### src/rtl/pic_exec_unit.sv
// Execute stage: decodes the instruction byte, runs the 8-bit ALU against W and holds C/Z.
// Result/decode are combinational in the input cycle; flags land on the next edge. No backpressure.
module pic_exec_unit #(
    parameter int WIDTH = 8
) (
    input  logic             clk,
    input  logic             reset,
    input  logic [7:0]       inst_reg,
    input  logic [WIDTH-1:0] f,
    input  logic [WIDTH-1:0] k,
    input  logic [WIDTH-1:0] w,
    output logic [WIDTH-1:0] ans,
    output logic             d,
    output logic             switch_a_m,
    output logic [3:0]       inst,
    output logic [2:0]       bit_number,
    output logic             carry,
    output logic             zero
);

    logic             d_dec;
    logic             movf_z;
    logic [WIDTH-1:0] a;
    logic [WIDTH-1:0] b;
    logic [WIDTH-1:0] res;
    logic [WIDTH:0]   sum;
    logic             z_en;

    assign bit_number = inst_reg[3:1];

    always_comb begin
        inst       = 4'hF;
        d_dec      = 1'b0;
        switch_a_m = 1'b0;
        movf_z     = 1'b0;
        case (inst_reg[7:6])
            2'b00: begin
                // Opcode 0000 covers both MOVWF (d=1) and NOP (d=0), so d passes through.
                d_dec = inst_reg[1];
                case (inst_reg[5:2])
                    4'b0000: inst = 4'hF;
                    4'b0001: inst = 4'hC;
                    4'b0010: inst = 4'h2;
                    4'b0011: inst = 4'h8;
                    4'b0100: inst = 4'h4;
                    4'b0101: inst = 4'h3;
                    4'b0110: inst = 4'h5;
                    4'b0111: inst = 4'h1;
                    4'b1000: begin
                        inst   = 4'h0;
                        movf_z = 1'b1;
                    end
                    4'b1001: inst = 4'h6;
                    4'b1010: inst = 4'h7;
                    4'b1100: inst = 4'hA;
                    4'b1101: inst = 4'h9;
                    4'b1110: inst = 4'hB;
                    default: begin
                        inst  = 4'hF;
                        d_dec = 1'b0;
                    end
                endcase
            end
            2'b01: begin
                if (inst_reg[5:4] == 2'b00) begin
                    inst  = 4'hD;
                    d_dec = 1'b1;
                end else if (inst_reg[5:4] == 2'b01) begin
                    inst  = 4'hE;
                    d_dec = 1'b1;
                end
            end
            2'b11: begin
                switch_a_m = 1'b1;
                if (inst_reg[5:4] == 2'b00)        inst = 4'h0;
                else if (inst_reg[5:1] == 5'b11000) inst = 4'h4;
                else if (inst_reg[5:1] == 5'b11001) inst = 4'h3;
                else if (inst_reg[5:1] == 5'b11010) inst = 4'h5;
                else if (inst_reg[5:2] == 4'b1110)  inst = 4'h2;
                else if (inst_reg[5:2] == 4'b1111)  inst = 4'h1;
                else                                switch_a_m = 1'b0;
            end
            default: inst = 4'hF;
        endcase
    end

    assign a   = w;
    assign b   = switch_a_m ? k : f;
    assign sum = {1'b0, a} + {1'b0, b};

    always_comb begin
        res = '0;
        case (inst)
            4'h0: res = b;
            4'h1: res = sum[WIDTH-1:0];
            4'h2: res = b - a;
            4'h3: res = a & b;
            4'h4: res = a | b;
            4'h5: res = a ^ b;
            4'h6: res = ~b;
            4'h7: res = b + WIDTH'(1);
            4'h8: res = b - WIDTH'(1);
            4'h9: res = {b[WIDTH-2:0], carry};
            4'hA: res = {carry, b[WIDTH-1:1]};
            4'hB: res = {b[3:0], b[7:4]};
            4'hC: res = '0;
            4'hD: res = b & ~(WIDTH'(1) << bit_number);
            4'hE: res = b | (WIDTH'(1) << bit_number);
            default: res = a;
        endcase
    end

    // Held reset suppresses write-back by zeroing the result and destination.
    assign ans = reset ? res : '0;
    assign d   = reset ? d_dec : 1'b0;

    always_comb begin
        case (inst)
            4'h1, 4'h2, 4'h3, 4'h4, 4'h5, 4'h6, 4'h7, 4'h8, 4'hC: z_en = 1'b1;
            default: z_en = movf_z;
        endcase
    end

    always_ff @(posedge clk) begin
        if (!reset) begin
            carry <= 1'b0;
            zero  <= 1'b0;
        end else begin
            case (inst)
                4'h1: carry <= sum[WIDTH];
                4'h2: carry <= (b >= a);
                4'h9: carry <= b[WIDTH-1];
                4'hA: carry <= b[0];
                default: carry <= carry;
            endcase
            if (z_en) zero <= (res == '0);
        end
    end

endmodule

### config.mk
export PLATFORM = ihp-sg13g2
export DESIGN_NAME = pic_exec_unit
export DESIGN_NICKNAME = d
export VERILOG_FILES = /design/src/rtl/pic_exec_unit.sv
export SDC_FILE = /design/constraint.sdc
export NUM_CORES = 1
export LEC_CHECK = 0
export ABC_AREA = 1
export BUFFER_PORTS_ARGS = -buffer_cell sg13g2_buf_2
export CAP_MARGIN = 0
export CORE_ASPECT_RATIO = 0.6
export CORE_UTILIZATION = 60
export DETAILED_ROUTE_END_ITERATION = 7
export PLACE_DENSITY = 0.93
export SYNTH_ARGS = -nofsm -noshare
export SYNTH_HDL_FRONTEND = slang
export SYNTH_SLANG_ARGS = --single-unit
### constraint.sdc
create_clock -name clk -period 3 [get_ports clk]
set_clock_uncertainty 0.15 [all_clocks]
set_input_delay 0.3 -clock clk [delete_from_list [all_inputs] [get_ports clk]]
set_output_delay 0.3 -clock clk [all_outputs]
set_load 0.01 [all_outputs]
==> results.toml, run 1 <==
[final_layout]
synthToLayoutAreaGrowth_pct = 10.8
seq_area_um2 = 98.0
fin_nets = 610
drive_above_1_share_pct = 25.3
utilization_pct = 70.1
diodes = 0
fillCellCount = 404
multi_input_area_mm2 = 0.00386

[critical_path]
required_ps = 2550
startpoint_type = "input port"
crit_top_cell = "nand2_2"
cp_max_fo = 7
critPathSlowestCell = "nor2b_2"
cp_cell_sequence = "buf_2 -> nor2_2 -> inv_2 -> nand2_2 -> nand2_2 -> buf_1 -> nand2b_1 -> nor2b_2 -> nand2_2 -> nand2_2 -> nand3_1 -> nand2_1 -> nand2_2 -> nand2_1 -> nand2_2 -> nand2_1 -> nand2_2 -> nand2_2 -> nand2_1 -> nand3_1 -> nand2_1 -> nor2_2 -> nor2_1 -> buf_2"
endpoint_kind = "output port"
crit_family = "simple AND/OR/NAND/NOR gates"
crit_buf_inv = 4
arrival_ps = 2360
criticalPathCategory = "input port to output port"
critPathMaxStageDelay_ps = 230

[global_route]
grt_first_pass_wirelength_um = 20800
antenna_found_initial = 0
grt_pass1_vias = 3379
track_usage_pct = 11.7
overflow = 0
grt_start_max_net_pins = 9

[power_and_ir_drop]
p_seq_share_pct = 9.1
swShare_pct = 54.3
p_switching_mw = 0.234
pwr_density_cell_mw_per_mm2 = 85.5
p_comb_share_pct = 80.1
irDropWorstVdd_v = 0.00188
clock_power_share_pct = 10.9
cellLeakagePower_nw = 159
p_int_mw = 0.197

[cts]
clk_pin_slew_worst_paths_ps = 20
cts.htree.levels = 1
clk_latency_ps = 150
clockBufferDepth = 2
ctsHoldBuffers = 0
numCtsBuffers = 3
clock-sinks = 2
cts_tree = "built"
root_buffer = "buf_4"

[timing]
drv_fanout = 0
period_needed_ps = 2810
drv_slew = 0
period_share_pct = 93.6
setup_viol = 0
hold_violations = 0
fmax_mhz = 356
worstMarginPinSlew_ps = 408
timing.hold.ws_ps = 178
relSlewSlack_pct = 83.7

[flow_run]
drv_cap = 0

[logic_synthesis]
syn_area_mm2 = 0.00455
seq_area_frac_synth_pct = 2.15
synth_warnings = 1
avgSynthCellArea_um2 = 8.99
syn_inst = 506
synth_seq_cells = 2
yosys.cell_types.count = 35

[drt]
wire_per_inst_um = 23.0
dr_wl_metal4_um = 1150
drtAntennaViolNets = 0
vias_per_cell = 6.35
vias = 3645
wl_um = 13200
wl_metal2_um = 5380
dr.pass1.iters = 5
dr_wl_metal3_um = 6500
drt_iter0_markers = 435
drc = 0

[place]
io_buffers = 51
dp_hpwl_um = 11000
gp_congestion = 0.605

[floorplan]
ios = 53
die_y_um = 102
die-area_mm2 = 0.0151
start_util_pct = 63.3
coreArea_mm2 = 0.00719
fp.dieW_um = 147
row_count = 17
n_tap_cell = 0

[status]
status = "completed"

[worst_hold_path]
min_path_type = "flop to flop"
## worst paths after layout
path                from      to  slack, ps  cells after the start
max          inst_reg[5]  ans[7]        190                     24
min                 zero    zero        180                      2
max reg2reg        carry    zero       1410                     13
min reg2reg         zero    zero        180                      2
## worst register-to-register path, delay by kind of cell (launching register included)
family	cells	stage delay, ps
compound gates	1	60
simple gates	12	1050
flops	1	210
## cells in the final DEF, fill, tap and decap left out, types with 6 or more instances in the layout
master and count:
inv_1 42, a21oi_1 17, nor2_1 66, buf_2 52
o21ai_1 25, nand2_2 51, nand2b_1 12, nor2_2 19
nand2_1 124, nor2b_1 14, inv_2 6, xnor2_1 9
nand3_1 60, a22oi_1 7, buf_1 28
## routing by layer
| metal | global-route usage, % | share of wire [%] | vias to the layer above |
|---|---|---|---|
| Metal1 | - | - | 1750 |
| Metal2 | 25.9 | 41 | 1578 |
| Metal3 | 21.0 | 49 | 295 |
| Metal4 | 0 | 8.7 | 22 |
| Metal5 | 0.261 | 1.4 | - |
## state kept, by name (all words and copies together), names as in the netlist
name   cells
carry      1
zero       1
## stage by stage
stage               worst slack (ps)  area (um2)  total power [mW]  setup TNS, ps  instances
floorplan                        669        4560             0.280              0        507
global placement                 285        4870             0.352              0        557
detailed placement               166        4870             0.368              0        557
CTS                              160        4920             0.415              0        560
global route                   -32.5        5040             0.467          -32.5        574
finish                           192        5040             0.431              0        574
## timing repair
action,4_1_cts,5_1_grt
resized for setup,0,6
setup buffers,0,14
setup endpoints to repair,0,3
endpoints found under the hold margin,0,0
## cells in the mapped netlist (all sizes together)
| master | count | area [um2] |
|---|---|---|
| and3 | 1 | 12.7 |
| xor2 | 1 | 14.5 |
| inv | 54 | 345 |
| nor4 | 1 | 10.9 |
| nor3 | 6 | 61.7 |
| a22oi | 7 | 75.9 |
| nand2 | 175 | 1450 |
| nor2 | 85 | 682 |
| a221oi | 4 | 58.1 |
| nor2b | 16 | 149 |
| a21oi | 21 | 207 |
| dfrbpq | 2 | 98.0 |
| nand4 | 5 | 54.4 |
| nand3b | 1 | 12.7 |
| o21ai | 25 | 227 |
| xnor2 | 9 | 131 |
| nand3 | 60 | 544 |
| tiehi | 1 | 7.26 |
| nand2b | 13 | 123 |
| buf | 16 | 254 |
| and4 | 1 | 14.5 |
| and2 | 2 | 18.1 |
## power by group through the flow
stage | clock, mW | combinational, mW | sequential (mW)
finish | 0.0469 | 0.345 | 0.0391
global route | 0.0488 | 0.379 | 0.0393
CTS | 0.0469 | 0.329 | 0.0391
detailed placement | 0 | 0.328 | 0.0393
global placement | 0 | 0.313 | 0.0392
floorplan | 0 | 0.241 | 0.0392
## layout make-up
class                           instances  share of cell area (%)
Multi-Input combinational cell        433                    76.7
Timing Repair Buffer                   80                    13.4
Inverter                               54                    6.84
Sequential cell                         2                    1.94
Clock buffer                            3                   0.864
Tie cell                                2                   0.288
## logic make-up (layout without fill, tap and decap cells)
logic type	after synthesis	in the layout	share of synthesized area [%]
AOI/OAI and AO/OA	57	57	12.5
xor gates and xnor gates	10	10	3.19
buffers and inverters	70	137	13.2
DFF	2	2	2.15
other	1	2	0.160
and+or+nand+nor	366	366	68.9
(Power assumes the default switching activity.)
==> inputs of run 2 (changes only) <==
- CORE_ASPECT_RATIO: 0.6 -> default
- CTS_BUF_LIST: default -> sg13g2_buf_2
==> results.toml, run 2 (synthesized netlist as in run 1, its figures left out) <==
[critical_path]
reg2reg_slack_ps = 1430
cp_max_fo = 8
crit_family = "simple AND/OR/NAND/NOR gates"
regToRegEndpoint = "zero"
r2r_cells = 13
timing.rr.start = "carry"
endpoint_kind = "output port"
critPathLaunch = "inst_reg[5]"
criticalPathCategory = "input port to output port"
required_ps = 2550
critPathMaxStageDelay_ps = 310
startpoint_type = "input port"
crit_buf_inv = 5
cp_cell_sequence = "buf_2 -> nor2_2 -> inv_2 -> nand2_2 -> nand2_2 -> buf_8 -> buf_1 -> o21ai_1 -> xnor2_1 -> a221oi_1 -> nand3_1 -> a221oi_1 -> nand3_1 -> nor2_1 -> nor2_1 -> buf_2"
critPathSlowestCell = "o21ai_1"
arrival_ps = 2350

[floorplan]
fp.dieW_um = 122
die_y_um = 122
ios = 53
die-area_mm2 = 0.0149
start_util_pct = 63.3
n_tap_cell = 0
row_count = 22
coreArea_mm2 = 0.00719

[final_layout]
diodes = 0
drive_above_1_share_pct = 25.8
fillCellCount = 435
fin_cells = 563
layout_common_cells = "nand2_1, nor2_1, nand3_1, buf_2, nand2_2"
utilization_pct = 69.0
final_common_cell = "nand2_1"
fin_nets = 599
top_regs = "carry x1, zero x1"
synthToLayoutAreaGrowth_pct = 9.01

[global_route]
grt_start_max_net_pins = 9
overflow = 0
grt_pass1_vias = 3186
grtUsagemetal4_pct = 0.416
grt_first_pass_wirelength_um = 19000
metal2_usage_pct = 29.9
antenna_found_initial = 0
grt_most_used_layer = "Metal2"
track_usage_pct = 10.9
metal3_usage_pct = 15.0

[place]
placed_cells = 552
gp_congestion = 0.555
dp_hpwl_um = 9860
io_buffers = 51

[timing]
setup_viol = 0
worstMarginPinSlew_ps = 368
grt_setup_unrepaired = "false"
hold_violations = 0
period_needed_ps = 2800
final.setup.tns_ps = 0
fmax_mhz = 357
relSlewSlack_pct = 85.3
drv_slew = 0
period_share_pct = 93.3
drv_fanout = 0

[cts]
numCtsBuffers = 3
cts_tree = "built"
clockBufferDepth = 2
cts.htree.levels = 1
clock-sinks = 2
clk_pin_slew_worst_paths_ps = 20
clk_latency_ps = 130
root_buffer = "buf_2"

[worst_hold_path]
min_path_type = "flop to flop"
whs_endpoint = "zero"
hold_path_startpoint = "zero"
hold_depth = 2

[drt]
wl_um = 12100
wire_per_inst_um = 21.4
dr.pass1.iters = 5
drc = 0
drt_iter0_markers = 404
vias_per_cell = 6.41
vias = 3611
drtAntennaViolNets = 0

[flow_run]
drv_cap = 0

[power_and_ir_drop]
p_switching_mw = 0.223
p_comb_share_pct = 83.3
pwr_density_cell_mw_per_mm2 = 81.3
irDropWorstVdd_v = 0.00143
clock_power_share_pct = 7.1
p_seq_share_pct = 9.7
p_int_mw = 0.179
swShare_pct = 55.4
cellLeakagePower_nw = 161

[status]
status = "completed"
run 2: cell types whose count changed in the layout (fill, tap and decap cells not counted), sizes merged:
cell	delta
buf	-11
run 2: tightest hold or removal path: cells and delay by family (launching register included):
kind	cells	cell delay, ps
AOI/OAI and AO/OA	1	50
DFF	1	180
and+or+nand+nor	1	50
run 2: repair_timing:
item	4_1_cts	5_1_grt
setup buffers	0	8
gates resized for setup	0	3
hold buffers	0	0
setup endpoints to repair	0	3
run 2: power groups by stage:
stage / clock network (mW) / logic, mW / registers [mW]
CTS: 0.0285 / 0.324 / 0.0390
finish: 0.0285 / 0.336 / 0.0390
global route: 0.0309 / 0.369 / 0.0391
floorplan: 0 / 0.241 / 0.0392
detailed placement: 0 / 0.323 / 0.0393
global placement: 0 / 0.308 / 0.0393
run 2: through the flow:
step | cell area [um2] | hold WS, ps | power (mW) | worst slack (ps)
detailed placement | 4850 | 158 | 0.362 | 209
global placement | 4850 | 155 | 0.347 | 324
CTS | 4880 | 165 | 0.392 | 155
global route | 4960 | 190 | 0.439 | 13.6
finish | 4960 | 163 | 0.403 | 200
floorplan | 4560 | 166 | 0.280 | 669
run 2: layout make-up:
type	count	area [um2]	share of cell area, %
clock buffers	3	27.2	0.549
repair buffers	69	619	12.5
flip-flops and latches	2	98.0	1.98
multi-input cells	433	3860	77.8
tie cells	2	14.5	0.293
inverters	54	345	6.95
run 2: layer usage:
layer	routed length (um)	vias to the layer above
Metal1	-	1728
Metal2	5630	1594
Metal3	4880	273
Metal4	1460	16
Metal5	92	-
run 2: how the worst max path moves through the flow:
stage / end / cells after the start
after floorplan: ans[7] / 23
after global placement: ans[7] / 23
after detailed placement: ans[7] / 23
after CTS: ans[7] / 24
after global routing: ans[7] / 27
final: ans[6] / 16
==> inputs of run 3 (changes only) <==
- CORE_UTILIZATION: 60 -> 55
- GPL_ROUTABILITY_DRIVEN: default -> 0
- PLACE_DENSITY: 0.93 -> 0.87
==> results.toml, run 3 (synthesized netlist as in run 1, its figures left out) <==
[status]
status = "completed"

[drt]
wl_um = 12000
wire_per_inst_um = 21.2
drtAntennaViolNets = 0
dr_wl_metal4_um = 1190
drt_iter0_markers = 281
top_layer = "Metal5"
vias_per_cell = 6.24
vias = 3534
wl_metal2_um = 5910
drc = 0
dr_wl_metal3_um = 4870
dr.pass1.iters = 5

[floorplan]
row_count = 23
coreArea_mm2 = 0.00785
start_util_pct = 58.0
fp.dieW_um = 126
die-area_mm2 = 0.0159
die_y_um = 126
n_tap_cell = 0
ios = 53

[power_and_ir_drop]
pwr_density_cell_mw_per_mm2 = 81.1
p_comb_share_pct = 83.4
p_seq_share_pct = 9.6
p_total_mw = 0.404
irDropWorstVdd_v = 0.00129
cellLeakagePower_nw = 199
p_switching_mw = 0.223
clock_power_share_pct = 7.0
p_int_mw = 0.181
swShare_pct = 55.2

[timing]
timing.hold.ws_ps = 161
drv_fanout = 0
grt_setup_unrepaired = "false"
hold_violations = 0
period_needed_ps = 2830
setup_viol = 0
relSlewSlack_pct = 84.4
setup_slack_ps = 172
fmax_mhz = 354
period_share_pct = 94.3
final.setup.tns_ps = 0
worstMarginPinSlew_ps = 392
drv_slew = 0

[worst_hold_path]
hold_depth = 2
whs_endpoint = "zero"
min_path_type = "flop to flop"
hold_path_startpoint = "zero"

[final_layout]
synthToLayoutAreaGrowth_pct = 9.53
top_regs = "carry x1, zero x1"
final_common_cell = "nand2_1"
utilization_pct = 63.5
layout_common_cells = "nand2_1, nor2_1, nand3_1, buf_2, nand2_2"
design_area_mm2 = 0.00498
fin_cells = 566
fin_nets = 602
multi_input_area_mm2 = 0.00386
fillCellCount = 486
seq_area_um2 = 98.0
drive_above_1_share_pct = 25.6
diodes = 0

[critical_path]
startpoint_type = "input port"
required_ps = 2550
reg2reg_slack_ps = 1420
critPathSlowestCell = "o21ai_1"
cp_max_fo = 8
critPathMaxStageDelay_ps = 280
arrival_ps = 2380
endpoint_kind = "output port"
r2r_cells = 13
criticalPathCategory = "input port to output port"
cp_cell_sequence = "buf_2 -> buf_2 -> nand3_1 -> nand2_2 -> nand2_2 -> nand2_2 -> buf_1 -> o21ai_1 -> xnor2_1 -> a221oi_1 -> nand3_1 -> a221oi_1 -> nand3_1 -> nor2_1 -> nor2_1 -> buf_2"
regToRegEndpoint = "zero"
timing.rr.start = "carry"

[global_route]
grt_first_pass_wirelength_um = 19100
track_usage_pct = 10.2
overflow = 0
antenna_found_initial = 0
grt_start_max_net_pins = 9
grt_pass1_vias = 3236

[cts]
clk_pin_slew_worst_paths_ps = 20
clock-sinks = 2
clockBufferDepth = 2
root_buffer = "buf_2"
cts_tree = "built"
numCtsBuffers = 3
ctsHoldBuffers = 0
cts.htree.levels = 1
clk_latency_ps = 130

[place]
dp_hpwl_um = 10100
dp_slack_ps = 94.0
io_buffers = 51
placed_cells = 555
dpl_cell_area_mm2 = 0.00487

[flow_run]
drv_cap = 0
run 3: layer usage:
metal / vias up / global-route usage, %
Metal5: - / 0
Metal4: 4 / 0.721
Metal3: 235 / 14.8
Metal2: 1558 / 26.7
Metal1: 1737 / -
run 3: power by group through the flow:
stage / combinational [mW] / sequential [mW] / clock [mW]
after floorplan: 0.241 / 0.0392 / 0
after global placement: 0.311 / 0.0391 / 0
after detailed placement: 0.322 / 0.0391 / 0
after CTS: 0.324 / 0.0389 / 0.0287
after global routing: 0.368 / 0.0390 / 0.0323
final: 0.337 / 0.0390 / 0.0282
run 3: worst max-delay path by stage:
stage / to / start / depth (start not counted) / slack, ps
floorplan: ans[7] / inst_reg[3] / 23 / 670
global placement: zero / inst_reg[2] / 22 / 190
detailed placement: zero / inst_reg[2] / 21 / 90
CTS: ans[7] / inst_reg[2] / 23 / 90
global route: ans[7] / inst_reg[2] / 22 / 10
finish: ans[6] / inst_reg[2] / 16 / 170
run 3: area by class of cell:
cell class              instances  share of cell area [%]
tie cells                       2                   0.291
multi-input cells             433                    77.4
repair buffers                 72                    12.9
flip-flops and latches          2                    1.97
inverters                      54                    6.92
clock buffers                   3                   0.546
run 3: what timing repair did:
action,in CTS,in global routing
endpoints found under the setup margin,0,3
gates resized for setup,0,4
setup buffers,0,8
run 3: critical path: cells and delay by family:
family,cells,cell delay [ps]
compound gates,3,610
xor+xnor,1,230
buf+inv,4,460
simple gates,8,770
